--- config.mk ---
export PLATFORM = ihp-sg13g2
export DESIGN_NAME = idli_sqi_mem_m_flat
export DESIGN_NICKNAME = d
export VERILOG_FILES = /design/src/rtl/idli_pkg.sv /design/src/rtl/idli_sqi_mem_m_if.sv /design/src/rtl/idli_sqi_mem_m.sv /design/src/flat_wrapper.sv
export SDC_FILE = /design/constraint.sdc
export NUM_CORES = 1
export LEC_CHECK = 0
export BUFFER_PORTS_ARGS = -buffer_cell sg13g2_buf_2
export CAP_MARGIN = 20
export CELL_PAD_IN_SITES_DETAIL_PLACEMENT = 1
export CELL_PAD_IN_SITES_GLOBAL_PLACEMENT = 1
export CORE_MARGIN = 17
export CORE_UTILIZATION = 25
export DETAILED_ROUTE_END_ITERATION = 10
export PLACE_DENSITY = 0.5
export SETUP_SLACK_MARGIN = 0.05
export SLEW_MARGIN = 40
export SYNTH_ARGS = -nofsm -noshare
export SYNTH_HDL_FRONTEND = slang
export SYNTH_SLANG_ARGS = --single-unit
--- constraint.sdc ---
create_clock -name i_mem_gck -period 1.27 [get_ports i_mem_gck]
set_clock_uncertainty 0.15 [all_clocks]
set_input_delay 0.1905 -clock i_mem_gck [delete_from_list [all_inputs] [get_ports i_mem_gck]]
set_output_delay 0.1905 -clock i_mem_gck [all_outputs]
set_load 0.05 [all_outputs]
--- src/rtl/idli_pkg.sv ---
// Shared SQI definitions: pin direction mode and instruction opcodes.
// Latency: n/a (types and constants only).
// Backpressure: n/a.
package idli_pkg;

    // Direction of the shared SIO pins as seen from the memory responder.
    typedef enum logic {
        SQI_MODE_IN  = 1'b0,
        SQI_MODE_OUT = 1'b1
    } sqi_mode_t;

    localparam logic [7:0] SQI_INSTR_READ  = 8'h03;
    localparam logic [7:0] SQI_INSTR_WRITE = 8'h02;

endpackage

--- src/rtl/idli_sqi_mem_m_if.sv ---
// SQI memory responder bus: initiator pins plus the byte-storage port.
// Latency: n/a (wiring only).
// Backpressure: none; the SQI link and storage port are free-running.
//   cs       chip select, high = deselect/abort
//   sio_in   nibble driven by the initiator
//   sio_out  read-data nibble driven back to the initiator
//   mode     SQI_MODE_OUT while the responder drives sio_out
//   addr     byte address to storage
//   rd_data  storage byte at addr (combinational)
//   wr_data  byte to write, wr_en commits it on the next rising edge
interface idli_sqi_mem_m_if;
    import idli_pkg::*;

    logic       cs;
    logic [3:0] sio_in;
    logic [3:0] sio_out;
    sqi_mode_t  mode;
    logic [15:0] addr;
    logic [7:0] rd_data;
    logic [7:0] wr_data;
    logic       wr_en;

    // Initiator plus storage side.
    modport master (
        output cs, sio_in, rd_data,
        input  sio_out, mode, addr, wr_data, wr_en
    );

    // Memory responder side.
    modport slave (
        input  cs, sio_in, rd_data,
        output sio_out, mode, addr, wr_data, wr_en
    );

endinterface

--- src/rtl/idli_sqi_mem_m.sv ---
// SQI memory responder: decodes READ/WRITE instruction, 16b address, serves byte storage.
// Latency: read nibble valid before the first DATA edge; write strobe on the second nibble's edge.
// Backpressure: none; CS high aborts at any edge and returns to instruction fetch.
//   i_mem_gck    SQI SCK, inputs sampled on its rising edge
//   i_mem_rst_n  asynchronous active-low reset
//   mem          idli_sqi_mem_m_if.slave (SIO pins, mode, storage port)
module idli_sqi_mem_m
    import idli_pkg::*;
#(
    parameter int DUMMY_NIBBLES = 2   // 0..4 edges between address and read data
) (
    input  logic            i_mem_gck,
    input  logic            i_mem_rst_n,
    idli_sqi_mem_m_if.slave mem
);

    typedef enum logic [2:0] {
        ST_INSTR,
        ST_ADDR,
        ST_DUMMY,
        ST_DATA,
        ST_IGNORE
    } state_t;

    // nib_q is shared by every phase, so the dummy phase count must fit in it.
    localparam logic [1:0] DUMMY_LAST = 2'(DUMMY_NIBBLES - 1);

    state_t      state_q, state_d;
    logic [1:0]  nib_q, nib_d;
    logic [15:0] addr_q, addr_d;
    logic [7:0]  instr_q, instr_d;
    logic [3:0]  hi_q, hi_d;
    logic [7:0]  instr_shift;

    assign instr_shift = {instr_q[3:0], mem.sio_in};

    // State register.
    always_ff @(posedge i_mem_gck or negedge i_mem_rst_n) begin
        if (!i_mem_rst_n) begin
            state_q <= ST_INSTR;
            nib_q   <= 2'd0;
            addr_q  <= 16'h0000;
            instr_q <= 8'h00;
            hi_q    <= 4'h0;
        end else begin
            state_q <= state_d;
            nib_q   <= nib_d;
            addr_q  <= addr_d;
            instr_q <= instr_d;
            hi_q    <= hi_d;
        end
    end

    // Next-state logic.
    always_comb begin
        state_d = state_q;
        nib_d   = nib_q;
        addr_d  = addr_q;
        instr_d = instr_q;
        hi_d    = hi_q;

        if (mem.cs) begin
            state_d = ST_INSTR;
            nib_d   = 2'd0;
        end else begin
            unique case (state_q)
                ST_INSTR: begin
                    instr_d = instr_shift;
                    nib_d   = nib_q + 2'd1;
                    if (nib_q[0]) begin
                        nib_d   = 2'd0;
                        state_d = (instr_shift == SQI_INSTR_READ ||
                                   instr_shift == SQI_INSTR_WRITE) ? ST_ADDR : ST_IGNORE;
                    end
                end
                ST_ADDR: begin
                    addr_d = {addr_q[11:0], mem.sio_in};
                    nib_d  = nib_q + 2'd1;
                    if (nib_q == 2'd3) begin
                        nib_d = 2'd0;
                        if (instr_q == SQI_INSTR_READ && DUMMY_NIBBLES != 0)
                            state_d = ST_DUMMY;
                        else
                            state_d = ST_DATA;
                    end
                end
                ST_DUMMY: begin
                    nib_d = nib_q + 2'd1;
                    if (nib_q == DUMMY_LAST) begin
                        nib_d   = 2'd0;
                        state_d = ST_DATA;
                    end
                end
                ST_DATA: begin
                    // Bit 0 alone tracks high/low nibble of the current byte.
                    nib_d = {1'b0, ~nib_q[0]};
                    if (!nib_q[0])
                        hi_d = mem.sio_in;
                    else
                        addr_d = addr_q + 16'd1;
                end
                ST_IGNORE: begin
                end
                default: begin
                    state_d = ST_INSTR;
                    nib_d   = 2'd0;
                end
            endcase
        end
    end

    // Outputs: a pure function of state plus the same-edge inputs.
    always_comb begin
        mem.sio_out = 4'h0;
        mem.mode    = SQI_MODE_IN;
        mem.wr_en   = 1'b0;
        mem.wr_data = 8'h00;

        if (state_q == ST_DATA) begin
            if (instr_q == SQI_INSTR_READ) begin
                mem.mode    = SQI_MODE_OUT;
                mem.sio_out = nib_q[0] ? mem.rd_data[3:0] : mem.rd_data[7:4];
            end else if (instr_q == SQI_INSTR_WRITE && nib_q[0] && !mem.cs) begin
                // A CS-high edge aborts, so a half-received byte is never written.
                mem.wr_en   = 1'b1;
                mem.wr_data = {hi_q, mem.sio_in};
            end
        end
    end

    assign mem.addr = addr_q;

endmodule

--- src/flat_wrapper.sv ---
// flat-port wrapper written by rule: the top's interface ports become plain ports
module idli_sqi_mem_m_flat import idli_pkg::*;
#(
    parameter int DUMMY_NIBBLES = 2                                              
)
  (i_mem_gck, i_mem_rst_n, mem_cs, mem_sio_in, mem_rd_data, mem_sio_out, mem_mode, mem_addr, mem_wr_data, mem_wr_en);
  idli_sqi_mem_m_if mem_i ();
  input  logic i_mem_gck;
  input  logic i_mem_rst_n;
  input wire logic [$bits(mem_i.cs)-1:0] mem_cs;
  input wire logic [$bits(mem_i.sio_in)-1:0] mem_sio_in;
  input wire logic [$bits(mem_i.rd_data)-1:0] mem_rd_data;
  output wire logic [$bits(mem_i.sio_out)-1:0] mem_sio_out;
  output wire logic [$bits(mem_i.mode)-1:0] mem_mode;
  output wire logic [$bits(mem_i.addr)-1:0] mem_addr;
  output wire logic [$bits(mem_i.wr_data)-1:0] mem_wr_data;
  output wire logic [$bits(mem_i.wr_en)-1:0] mem_wr_en;
  assign mem_i.cs = mem_cs;
  assign mem_i.sio_in = mem_sio_in;
  assign mem_i.rd_data = mem_rd_data;
  assign mem_sio_out = mem_i.sio_out;
  assign mem_mode = mem_i.mode;
  assign mem_addr = mem_i.addr;
  assign mem_wr_data = mem_i.wr_data;
  assign mem_wr_en = mem_i.wr_en;
  idli_sqi_mem_m #(.DUMMY_NIBBLES(DUMMY_NIBBLES)) u_core (.i_mem_gck(i_mem_gck), .i_mem_rst_n(i_mem_rst_n), .mem(mem_i));
endmodule
==> results of run 1 <==
## Yosys cell counts
| library cell | count |
|---|---|
| nand3_1 | 10 |
| nor2b_1 | 5 |
| or2_1 | 3 |
| or4_1 | 1 |
| o21ai_1 | 15 |
| and4_1 | 6 |
| nor4_1 | 5 |
| nor3_1 | 9 |
| nand2b_1 | 5 |
| nand3b_1 | 3 |
| mux2_1 | 13 |
| a22oi_1 | 5 |
| nor4_2 | 3 |
| nor2b_2 | 1 |
| dfrbpq_1 | 33 |
| a221oi_1 | 3 |
| buf_1 | 9 |
| and3_1 | 2 |
| a21oi_1 | 22 |
| buf_2 | 2 |
| nor2_1 | 19 |
| nand4_1 | 6 |
| nor3_2 | 3 |
| buf_8 | 3 |
| and2_1 | 11 |
| nor2_2 | 1 |
| a21o_1 | 3 |
| inv_1 | 7 |
| nand2_1 | 8 |
| nand2_2 | 1 |
| buf_4 | 2 |
## layer usage
layer | up-vias | global-route usage (%) | share of wire, %
Metal1 | 1067 | - | -
Metal2 | 896 | 14.4 | 59
Metal3 | 9 | 8.23 | 40
Metal4 | 0 | 0 | 0.78
Metal5 | - | 0 | 0
## cell usage in the layout (no fill, tap or decap), drive strengths merged, types with 8 or more instances in the layout
| master | count |
|---|---|
| buf | 134 |
| dfrbpq | 33 |
| a21oi | 22 |
| nor2 | 20 |
| o21ai | 15 |
| inv | 14 |
| mux2 | 13 |
| nor3 | 12 |
| and2 | 11 |
| nand3 | 10 |
| nand2 | 9 |
| nor4 | 8 |
## repair_timing
action                     in CTS  in global routing
hold endpoints to repair        0                  0
setup endpoints to repair      38                 45
setup buffers                  11                  8
gates resized for setup        65                 16
pin swaps                      23                 12
## cell families after synthesis
kind of cell	count (synthesis)
AOI/OAI and AO/OA	48
buffers and inverters	23
muxes	13
DFF	33
and+or+nand+nor	102
## final cells by class
type / instances / share of cell area (%)
clock buffer: 9 / 2.49
clock inverter: 7 / 0.727
timing repair buffer: 125 / 29.2
inverter: 7 / 0.762
sequential: 33 / 31.1
multi-input combinational: 163 / 35.8
## metrics by stage
| step | hold slack [ns] | utilization [%] | instance area (sq um) | setup WS (ns) |
|---|---|---|---|---|
| finish | 0.0140 | 37.6 | 5240 | -0.258 |
| global route | 0.00380 | 37.6 | 5240 | -0.352 |
| CTS | 0.0112 | 36.8 | 5130 | -0.263 |
| detailed placement | 0.164 | 31.5 | 4390 | -0.124 |
| global placement | 0.167 | 31.5 | 4390 | -0.121 |
| floorplan | 0.0932 | - | 3640 | -0.401 |
## state kept, by name (all words and copies together), names as in the netlist
| signal | count |
|---|---|
| u_core.hi_q | 4 |
| u_core.instr_q | 8 |
| u_core.mem.addr | 16 |
| u_core.nib_q | 2 |
| u_core.state_q | 3 |
## worst max-delay path by stage
stage,startpoint,endpoint,slack (ns),depth (start not counted)
global route,u_core.instr_q[3]$_DFFE_PN0P_,mem_wr_data[0],-0.35,7
global placement,u_core.instr_q[2]$_DFFE_PN0P_,mem_sio_out[1],-0.12,7
detailed placement,mem_cs,mem_wr_data[1],-0.12,7
floorplan,u_core.state_q[2]$_DFFE_PN0P_,mem_wr_data[0],-0.40,6
finish,u_core.instr_q[3]$_DFFE_PN0P_,mem_wr_data[0],-0.26,7
CTS,u_core.instr_q[3]$_DFFE_PN0P_,mem_wr_data[1],-0.26,7
## where the power goes
group / total [W] / internal [W] / switching (W)
Sequential: 0.00177 / 0.00167 / 0.0000971
Combinational: 0.000754 / 0.000310 / 0.000444
Clock: 0.000550 / 0.000276 / 0.000274
Total: 0.00307 / 0.00226 / 0.000815
## worst min-delay path: cells and delay by family
family,cells,cell delay [ns]
AND/OR/NAND/NOR,2,0.09
buffers and inverters,1,0.08
==> impl_metrics.tcl, run 1 <==
set metrics [dict create \
    critPathTopFamily "simple AND/OR/NAND/NOR gates" \
    drive_above_1_share_pct 39.0 \
    drt-metal2-wl_um 5460 \
    via_per_inst 5.73 \
    slowest_delay_ns 0.19 \
    die_x_um 153 \
    drtIter0Drc 120 \
    setup_viol 14 \
    max-vdd-ir-drop_mv 6.62 \
    portBuffers 44 \
    grt_remaining_overflow 0 \
    syn_inst 219 \
    synth_top_cell_by_area "dfrbpq_1" \
    cp_max_fo 8 \
    rr_worst_depth 11 \
    slew_headroom_pct 90.3 \
    synth-compound-area-share_pct 13.2 \
    synth_seq_cells 33 \
    hold_class "in2reg" \
    drv_slew 0 \
    vias 1972 \
    dp_hpwl_um 6870 \
    synth_comb_area_leader "simple AND/OR/NAND/NOR gates" \
    area_growth_pct 47.0 \
    fillers 1000 \
    yosys.area_share.simple_pct 28.6 \
    reg2reg_from "u_core.state_q[2]$_DFFE_PN0P_" \
    power_density_mw_per_mm2 587 \
    reg2reg_to "u_core.mem.addr[9]$_DFFE_PN0P_" \
    ff2ff_setup_slack_ns 0.01 \
    clkTransAtPathRegs_ns 0.04 \
    start_util_pct 25.6 \
    clock_path_buffers 2 \
    antenna_cells 0 \
    grt_pass1_wl_um 14300 \
    finalHoldViolCount 0 \
    tns_ns -3.26 \
    clk-insertion-delay-late_ns 0.23 \
    grt_usage_pct 5.47 \
    coreArea_sq_mm 0.0139 \
    seqCellArea_sq_mm 0.00163 \
    wl_per_cell_um 26.8 \
    min-delay-start "mem_sio_in[0]" \
    dp_cells 313 \
    drv_fanout 0 \
    synth_mux_area_share_pct 6.62 \
    cts_tree "built" \
    h-tree-depth 3 \
    leakagePower_nw 551 \
    yosysSeqAreaShare_pct 45.3 \
    grt_start_max_net_pins 9 \
    worst_slew_pin_slew_ns 0.243 \
    n_tap_cell 0 \
    critical_path_buf_inv_count 3 \
    cap_violations 0 \
    final_nets 354 \
    rsz0062_at_grt "yes" \
    wl_um 9210 \
    post-route-period-util_pct 120 \
    grt_pass1_vias 2084 \
    gp_congestion 0.471 \
    antenna_found_initial 0 \
    endpoint_kind "output pin" \
    synth_nets 234 \
    p_total_w 0.00307 \
    synth_area_leaders "dfrbpq_1 45%, mux2_1 6.6%, a21oi_1 5.6%" \
    drc_errors 0 \
    cp-start-kind "register" \
    hold_path_end "u_core.mem.addr[0]$_DFFE_PN0P_" \
    multi_input_area_sq_mm 0.00187 \
    hold_buffers 0 \
    failed_checks "negative setup slack" \
    cts_sinks 33 \
    synth_xor_area_share_pct 0 \
    yosysTopAreaCellShare_pct 45.3 \
    cts_made_buffers 9 \
    drt_pass1_iterations 4 \
    crit_chain "nor2_2 -> nand3b_1 -> buf_1 -> nor4_2 -> buf_2 -> and2_2 -> buf_8" \
    synth_cell_type_count 31 \
    outcome "complete, but fails checks" \
    clockRootBuffer "buf_4" \
    arrival_ns 1.19 \
    die_y_um 153 \
    final_cells 344 \
    row_count 31 \
    ant_nets 0 \
    path_class "reg2out" \
    postSynthAreaPerCell_sq_um 16.3 \
    fmax_ghz 0.654 \
    yosysWarningCount 1 \
    cp_slowest_cell "dfrbpq_1" \
    io_pins 45 \
    min_path_cells 3 \
    period_needed_ns 1.53 \
    cp.required_ns 0.93 \
    wl_metal3_um 3680 \
    setup_ws_ns -0.258 \
    syn-cell-area_sq_mm 0.00357 \
    dieArea_sq_mm 0.0235 \
    metal4WireLength_um 72 \
]
Power figures use the tool's default switching activity.
==> inputs of run 2 (changes only) <==
ABC_AREA = 1   (was default)
PLACE_DENSITY = 0.52   (was 0.5)
==> impl_metrics.tcl, run 2 <==
set metrics [dict create \
    postSynthAreaPerCell_sq_um 13.8 \
    drv_fanout 0 \
    comb_power_share_pct 43.5 \
    antenna_cells 0 \
    slew_headroom_pct 89.3 \
    power.net_switching_w 0.00177 \
    wl_per_cell_um 24.2 \
    drc_errors 0 \
    final_nets 394 \
    worst_slew_pin_slew_ns 0.267 \
    drt_pass1_iterations 4 \
    synth_commonest_cells "41 x nand2_1, 37 x inv_1, 33 x dfrbpq_1" \
    synth_cell_type_count 25 \
    n_tap_cell 0 \
    p_seq_share_pct 45.4 \
    gp_congestion 0.469 \
    synth_nets 259 \
    cp_max_fo 8 \
    yosysWarningCount 1 \
    place_area_sq_mm 0.00433 \
    syn-cell-area_sq_mm 0.00338 \
    clockRootBuffer "buf_4" \
    grt_usage_pct 5.76 \
    yosysTopAreaCellShare_pct 47.9 \
    cts_sinks 33 \
    period_needed_ns 1.58 \
    globalRoutemetal2Util_pct 15.6 \
    ant_nets 0 \
    grt_util_metal4_pct 0 \
    drtIter0Drc 108 \
    busiest_layer "Metal2" \
    yosysMostFrequentCell "nand2_1" \
    synth_top_cell_by_area "dfrbpq_1" \
    hold_class "in2reg" \
    grt_remaining_overflow 0 \
    portBuffers 44 \
    post-route-period-util_pct 124 \
    clkTransAtPathRegs_ns 0.04 \
    grt_start_max_net_pins 9 \
    synthFlopType "dfrbpq_1" \
    hold_path_end "u_core.mem.addr[1]$_DFFE_PN0P_" \
    io_pins 45 \
    p_clk_share_pct 11.2 \
    largest_reg_flops 16 \
    dp_hpwl_um 6920 \
    leakagePower_nw 495 \
    path_class "reg2out" \
    wl_um 9310 \
    ff2ff_setup_slack_ns -0.20 \
    arrival_ns 1.24 \
    min_path_cells 3 \
    final_cell_mix "63 x buf_1, 40 x buf_2, 35 x nand2_1" \
    synth_area_leaders "dfrbpq_1 48%, nand2_1 8.8%, a21oi_1 7.5%" \
    coreArea_sq_mm 0.0131 \
    setup_viol 22 \
    start_util_pct 25.8 \
    cts_made_buffers 9 \
    dieArea_sq_mm 0.0226 \
    row_count 30 \
    rr_worst_depth 11 \
    p_total_w 0.00500 \
    cp-start-kind "register" \
    p_sw_share_pct 35.4 \
    final_common_cell "buf_1" \
    via_per_inst 5.34 \
    syn_inst 244 \
    clock_path_buffers 2 \
    setup_ws_ns -0.306 \
    outcome "complete, but fails checks" \
    p_int_w 0.00323 \
    reg2reg_to "u_core.mem.addr[13]$_DFFE_PN0P_" \
    yosysSeqAreaShare_pct 47.9 \
    vias 2050 \
    area_growth_pct 54.1 \
    clk-insertion-delay-late_ns 0.23 \
    cp.required_ns 0.93 \
    min-delay-start "mem_sio_in[1]" \
    reg2reg_from "u_core.mem.addr[1]$_DFFE_PN0P_" \
    failed_checks "negative setup slack" \
    die_y_um 150 \
    antenna_found_initial 0 \
    cts_tree "built" \
    post-route-cell-area_sq_mm 0.00521 \
    finalHoldViolCount 0 \
    drive_above_1_share_pct 36.2 \
    die_x_um 150 \
    h-tree-depth 3 \
    drv_slew 0 \
    power_density_mw_per_mm2 960 \
    synth_seq_cells 33 \
    cap_violations 0 \
    rsz0062_at_grt "yes" \
    grt_pass1_wl_um 14300 \
    fmax_ghz 0.634 \
    max-vdd-ir-drop_mv 6.47 \
    use_metal3_pct 8.31 \
    endpoint_kind "output pin" \
    grt_pass1_vias 2162 \
]
-- run 2: cell types whose count changed in the layout (fill, tap and decap cells not counted), moves of 10 or more --
cell     delta
o21ai_1    +13
mux2_1     -11
nand2_1    +28
buf_1      +15
inv_1      +20
a21oi_2    +10
-- run 2: worst max-delay path by stage --
stage | start | endpoint
final | u_core.state_q[1]$_DFFE_PN0P_ | mem_wr_data[0]
after global routing | u_core.state_q[1]$_DFFE_PN0P_ | mem_wr_data[0]
after CTS | u_core.state_q[1]$_DFFE_PN0P_ | mem_wr_data[1]
after detailed placement | u_core.mem.addr[1]$_DFFE_PN0P_ | u_core.mem.addr[15]$_DFFE_PN0P_
after global placement | u_core.mem.addr[1]$_DFFE_PN0P_ | u_core.mem.addr[15]$_DFFE_PN0P_
after floorplan | u_core.mem.addr[1]$_DFFE_PN0P_ | u_core.mem.addr[15]$_DFFE_PN0P_
-- run 2: power by group through the flow --
stage	clock (W)	combinational, W	sequential [W]
4_1_cts	0.000584	0.00198	0.00226
5_1_grt	0.000632	0.00241	0.00231
3_3_place_gp	0	0.00186	0.00227
3_5_place_dp	0	0.00187	0.00227
6_report	0.000558	0.00217	0.00227
2_1_floorplan	0	0.000780	0.00265
-- run 2: metrics by stage --
step	util (%)	std cells	TNS (ns)	hold slack, ns	setup slack (ns)
4_1_cts	37.8	369	-4.96	0.0170	-0.322
3_3_place_gp	33.0	347	-1.64	0.129	-0.156
2_1_floorplan	-	244	-3.56	0.117	-0.311
5_1_grt	39.7	384	-8.11	0.0222	-0.460
3_5_place_dp	33.0	347	-2.49	0.134	-0.188
6_report	39.7	384	-4.54	0.0328	-0.306
-- run 2: what timing repair did --
action | 4_1_cts | 5_1_grt
gates resized for setup | 61 | 34
hold buffers | 1 | 0
endpoints found under the hold margin | 1 | 0
pin swaps | 11 | 21
cloned | 0 | 0
setup endpoints to repair | 34 | 44
setup buffers | 11 | 30
-- run 2: cells by family after synthesis --
| logic type | count (synthesis) | synth area share, % |
|---|---|---|
| xor+xnor | 3 | 1.29 |
| buf+inv | 45 | 8.27 |
| compound gates | 65 | 18.0 |
| flops | 33 | 47.9 |
| simple gates | 96 | 23.5 |
| mux | 2 | 1.07 |
-- run 2: layout make-up --
| cell class | count | area, sq um |
|---|---|---|
| Clock buffer | 9 | 131 |
| Clock inverter | 7 | 38.1 |
| Fill cell | 966 | 7910 |
| Inverter | 38 | 254 |
| Multi-Input combinational cell | 166 | 1680 |
| Sequential cell | 33 | 1630 |
| Timing Repair Buffer | 131 | 1480 |
-- run 2: worst max-delay path, cell delays in order, from the launching register on --
cell      delay, ns
dfrbpq_2       0.19
inv_2          0.03
nor2_2         0.06
inv_2          0.04
nor2_2         0.07
nand3_1        0.12
nand2b_1       0.13
nor2_2         0.10
inv_4          0.08
nor2_2         0.09
buf_8          0.10
-- run 2: routing by layer --
layer / vias up / wire length, um
Metal1: 1114 / -
Metal2: 925 / 5590
Metal3: 11 / 3690
Metal4: 0 / 40
Metal5: - / 0
==> inputs of run 3 (changes only) <==
HOLD_SLACK_MARGIN = 0.05   (was default)
PLACE_DENSITY = default   (was 0.52)
PLACE_DENSITY_LB_ADDON = 0.12   (was default)
TNS_END_PERCENT = 1   (was default)
==> impl_metrics.tcl, run 3 (synthesized netlist as in run 2, its figures left out) <==
set metrics [dict create \
    vias 1904 \
    fillers 983 \
    start_util_pct 25.8 \
    critical_path.startpoint "u_core.mem.addr[1]$_DFFE_PN0P_" \
    final_util_pct 36.8 \
    die_x_um 150 \
    gp_congestion 0.487 \
    ant_nets 0 \
    endpoint_kind "register" \
    rsz0062_at_grt "yes" \
    n_tap_cell 0 \
    setup_viol 22 \
    fmax_ghz 0.651 \
    final_nets 376 \
    worst_slew_pin_slew_ns 0.242 \
    final_cell_mix "55 x buf_1, 40 x inv_1, 37 x nand2_1" \
    leakagePower_nw 511 \
    largest_reg_flops 16 \
    drv_fanout 0 \
    clk-insertion-delay-late_ns 0.22 \
    finalHoldViolCount 0 \
    failed_checks "negative setup slack" \
    final_cells 366 \
    dp_cells 348 \
    antenna_found_initial 0 \
    hold_class "in2async" \
    clockRootBuffer "buf_4" \
    antenna_cells 0 \
    path_class "reg2reg" \
    drive_above_1_share_pct 29.5 \
    cts_tree "built" \
    grt_remaining_overflow 0 \
    grt_usage_pct 5.47 \
    seqCellArea_sq_mm 0.00163 \
    die_y_um 150 \
    wl_um 8580 \
    cap_violations 0 \
    period_needed_ns 1.54 \
    io_pins 45 \
    setup_ws_ns -0.266 \
    grt_start_max_net_pins 9 \
    clock_path_buffers 2 \
    slew_headroom_pct 90.3 \
    cts_made_buffers 9 \
    drv_slew 0 \
    dieArea_sq_mm 0.0226 \
    multi_input_area_sq_mm 0.00162 \
    wl_per_cell_um 23.4 \
    cp.required_ns 1.23 \
    outcome "complete, but fails checks" \
    via_per_inst 5.20 \
    area_growth_pct 42.8 \
    max-vdd-ir-drop_mv 9.30 \
    cts_sinks 33 \
    h-tree-depth 3 \
    grt_pass1_vias 2156 \
    row_count 30 \
    final_common_cell "buf_1" \
    drt_pass1_iterations 4 \
    coreArea_sq_mm 0.0131 \
    reg2reg_from "u_core.mem.addr[1]$_DFFE_PN0P_" \
    clkTransAtPathRegs_ns 0.04 \
    drtIter0Drc 59 \
    cp-start-kind "register" \
    drc_errors 0 \
    dp_hpwl_um 6640 \
    grt_pass1_wl_um 13600 \
    portBuffers 44 \
    post-route-period-util_pct 121 \
    arrival_ns 1.50 \
    cp_max_fo 4 \
    power_density_mw_per_mm2 972 \
]
[run 3: what timing repair did]
action	in CTS	in global routing
setup buffers	0	0
pin swaps	9	2
cloned	0	0
hold buffers	2	0
gates resized for setup	44	7
setup endpoints to repair	37	44
hold endpoints to repair	6	0
[run 3: power by group]
part / total (W) / internal [W] / switching [W]
clock network: 0.000554 / 0.000276 / 0.000278
logic: 0.00188 / 0.000697 / 0.00118
registers: 0.00226 / 0.00207 / 0.000190
total: 0.00469 / 0.00304 / 0.00165
[run 3: through the flow]
stage	hold WS (ns)	setup TNS, ns	setup WS, ns	area (sq um)	power (W)
floorplan	0.117	-4.16	-0.315	3430	0.00340
finish	0.0687	-4.26	-0.266	4820	0.00469
global placement	0.128	-2.61	-0.223	4310	0.00411
detailed placement	0.132	-2.93	-0.288	4310	0.00411
CTS	0.0722	-5.02	-0.297	4800	0.00473
global route	0.0678	-7.64	-0.468	4820	0.00503
[run 3: final cells by class]
cell class | count | area share [%]
Clock inverter | 7 | 0.790
Multi-Input combinational cell | 166 | 33.6
Sequential cell | 33 | 33.7
Clock buffer | 9 | 2.71
Timing Repair Buffer | 113 | 24.7
Inverter | 38 | 4.55
[run 3: critical path, cell delays in order (launching register included)]
cell and delay (ns):
dfrbpq_2 0.19, nand2_2 0.06, nor3_2 0.09, nand4_1 0.17
nor3_2 0.15, nand4_1 0.17, nor3_2 0.17, nand2_1 0.08
nand2_1 0.05, nand3_1 0.07, nand2_1 0.05, nand2_1 0.04
[run 3: worst paths after layout]
path | to | slack [ns] | depth (start not counted)
min in group i_mem_gck | u_core.instr_q[2]$_DFFE_PN0P_ | 0.10 | 3
worst max register to register | u_core.mem.addr[15]$_DFFE_PN0P_ | -0.27 | 11
max in group asynchronous | u_core.mem.addr[13]$_DFFE_PN0P_ | 0.59 | 2
worst min-delay path | u_core.nib_q[1]$_DFFE_PN0P_ | 0.07 | 1
worst max-delay path | u_core.mem.addr[15]$_DFFE_PN0P_ | -0.27 | 11
worst min register to register | u_core.hi_q[3]$_DFFE_PN0P_ | 0.14 | 2
[run 3: routing by layer]
metal | wire [um] | part of all wire [%] | track usage (%) | vias up
Metal1 | - | - | - | 1070
Metal5 | 0 | 0 | 0 | -
Metal2 | 4830 | 56 | 13.8 | 834
Metal4 | 0 | 0 | 0 | 0
Metal3 | 3740 | 44 | 8.69 | 0
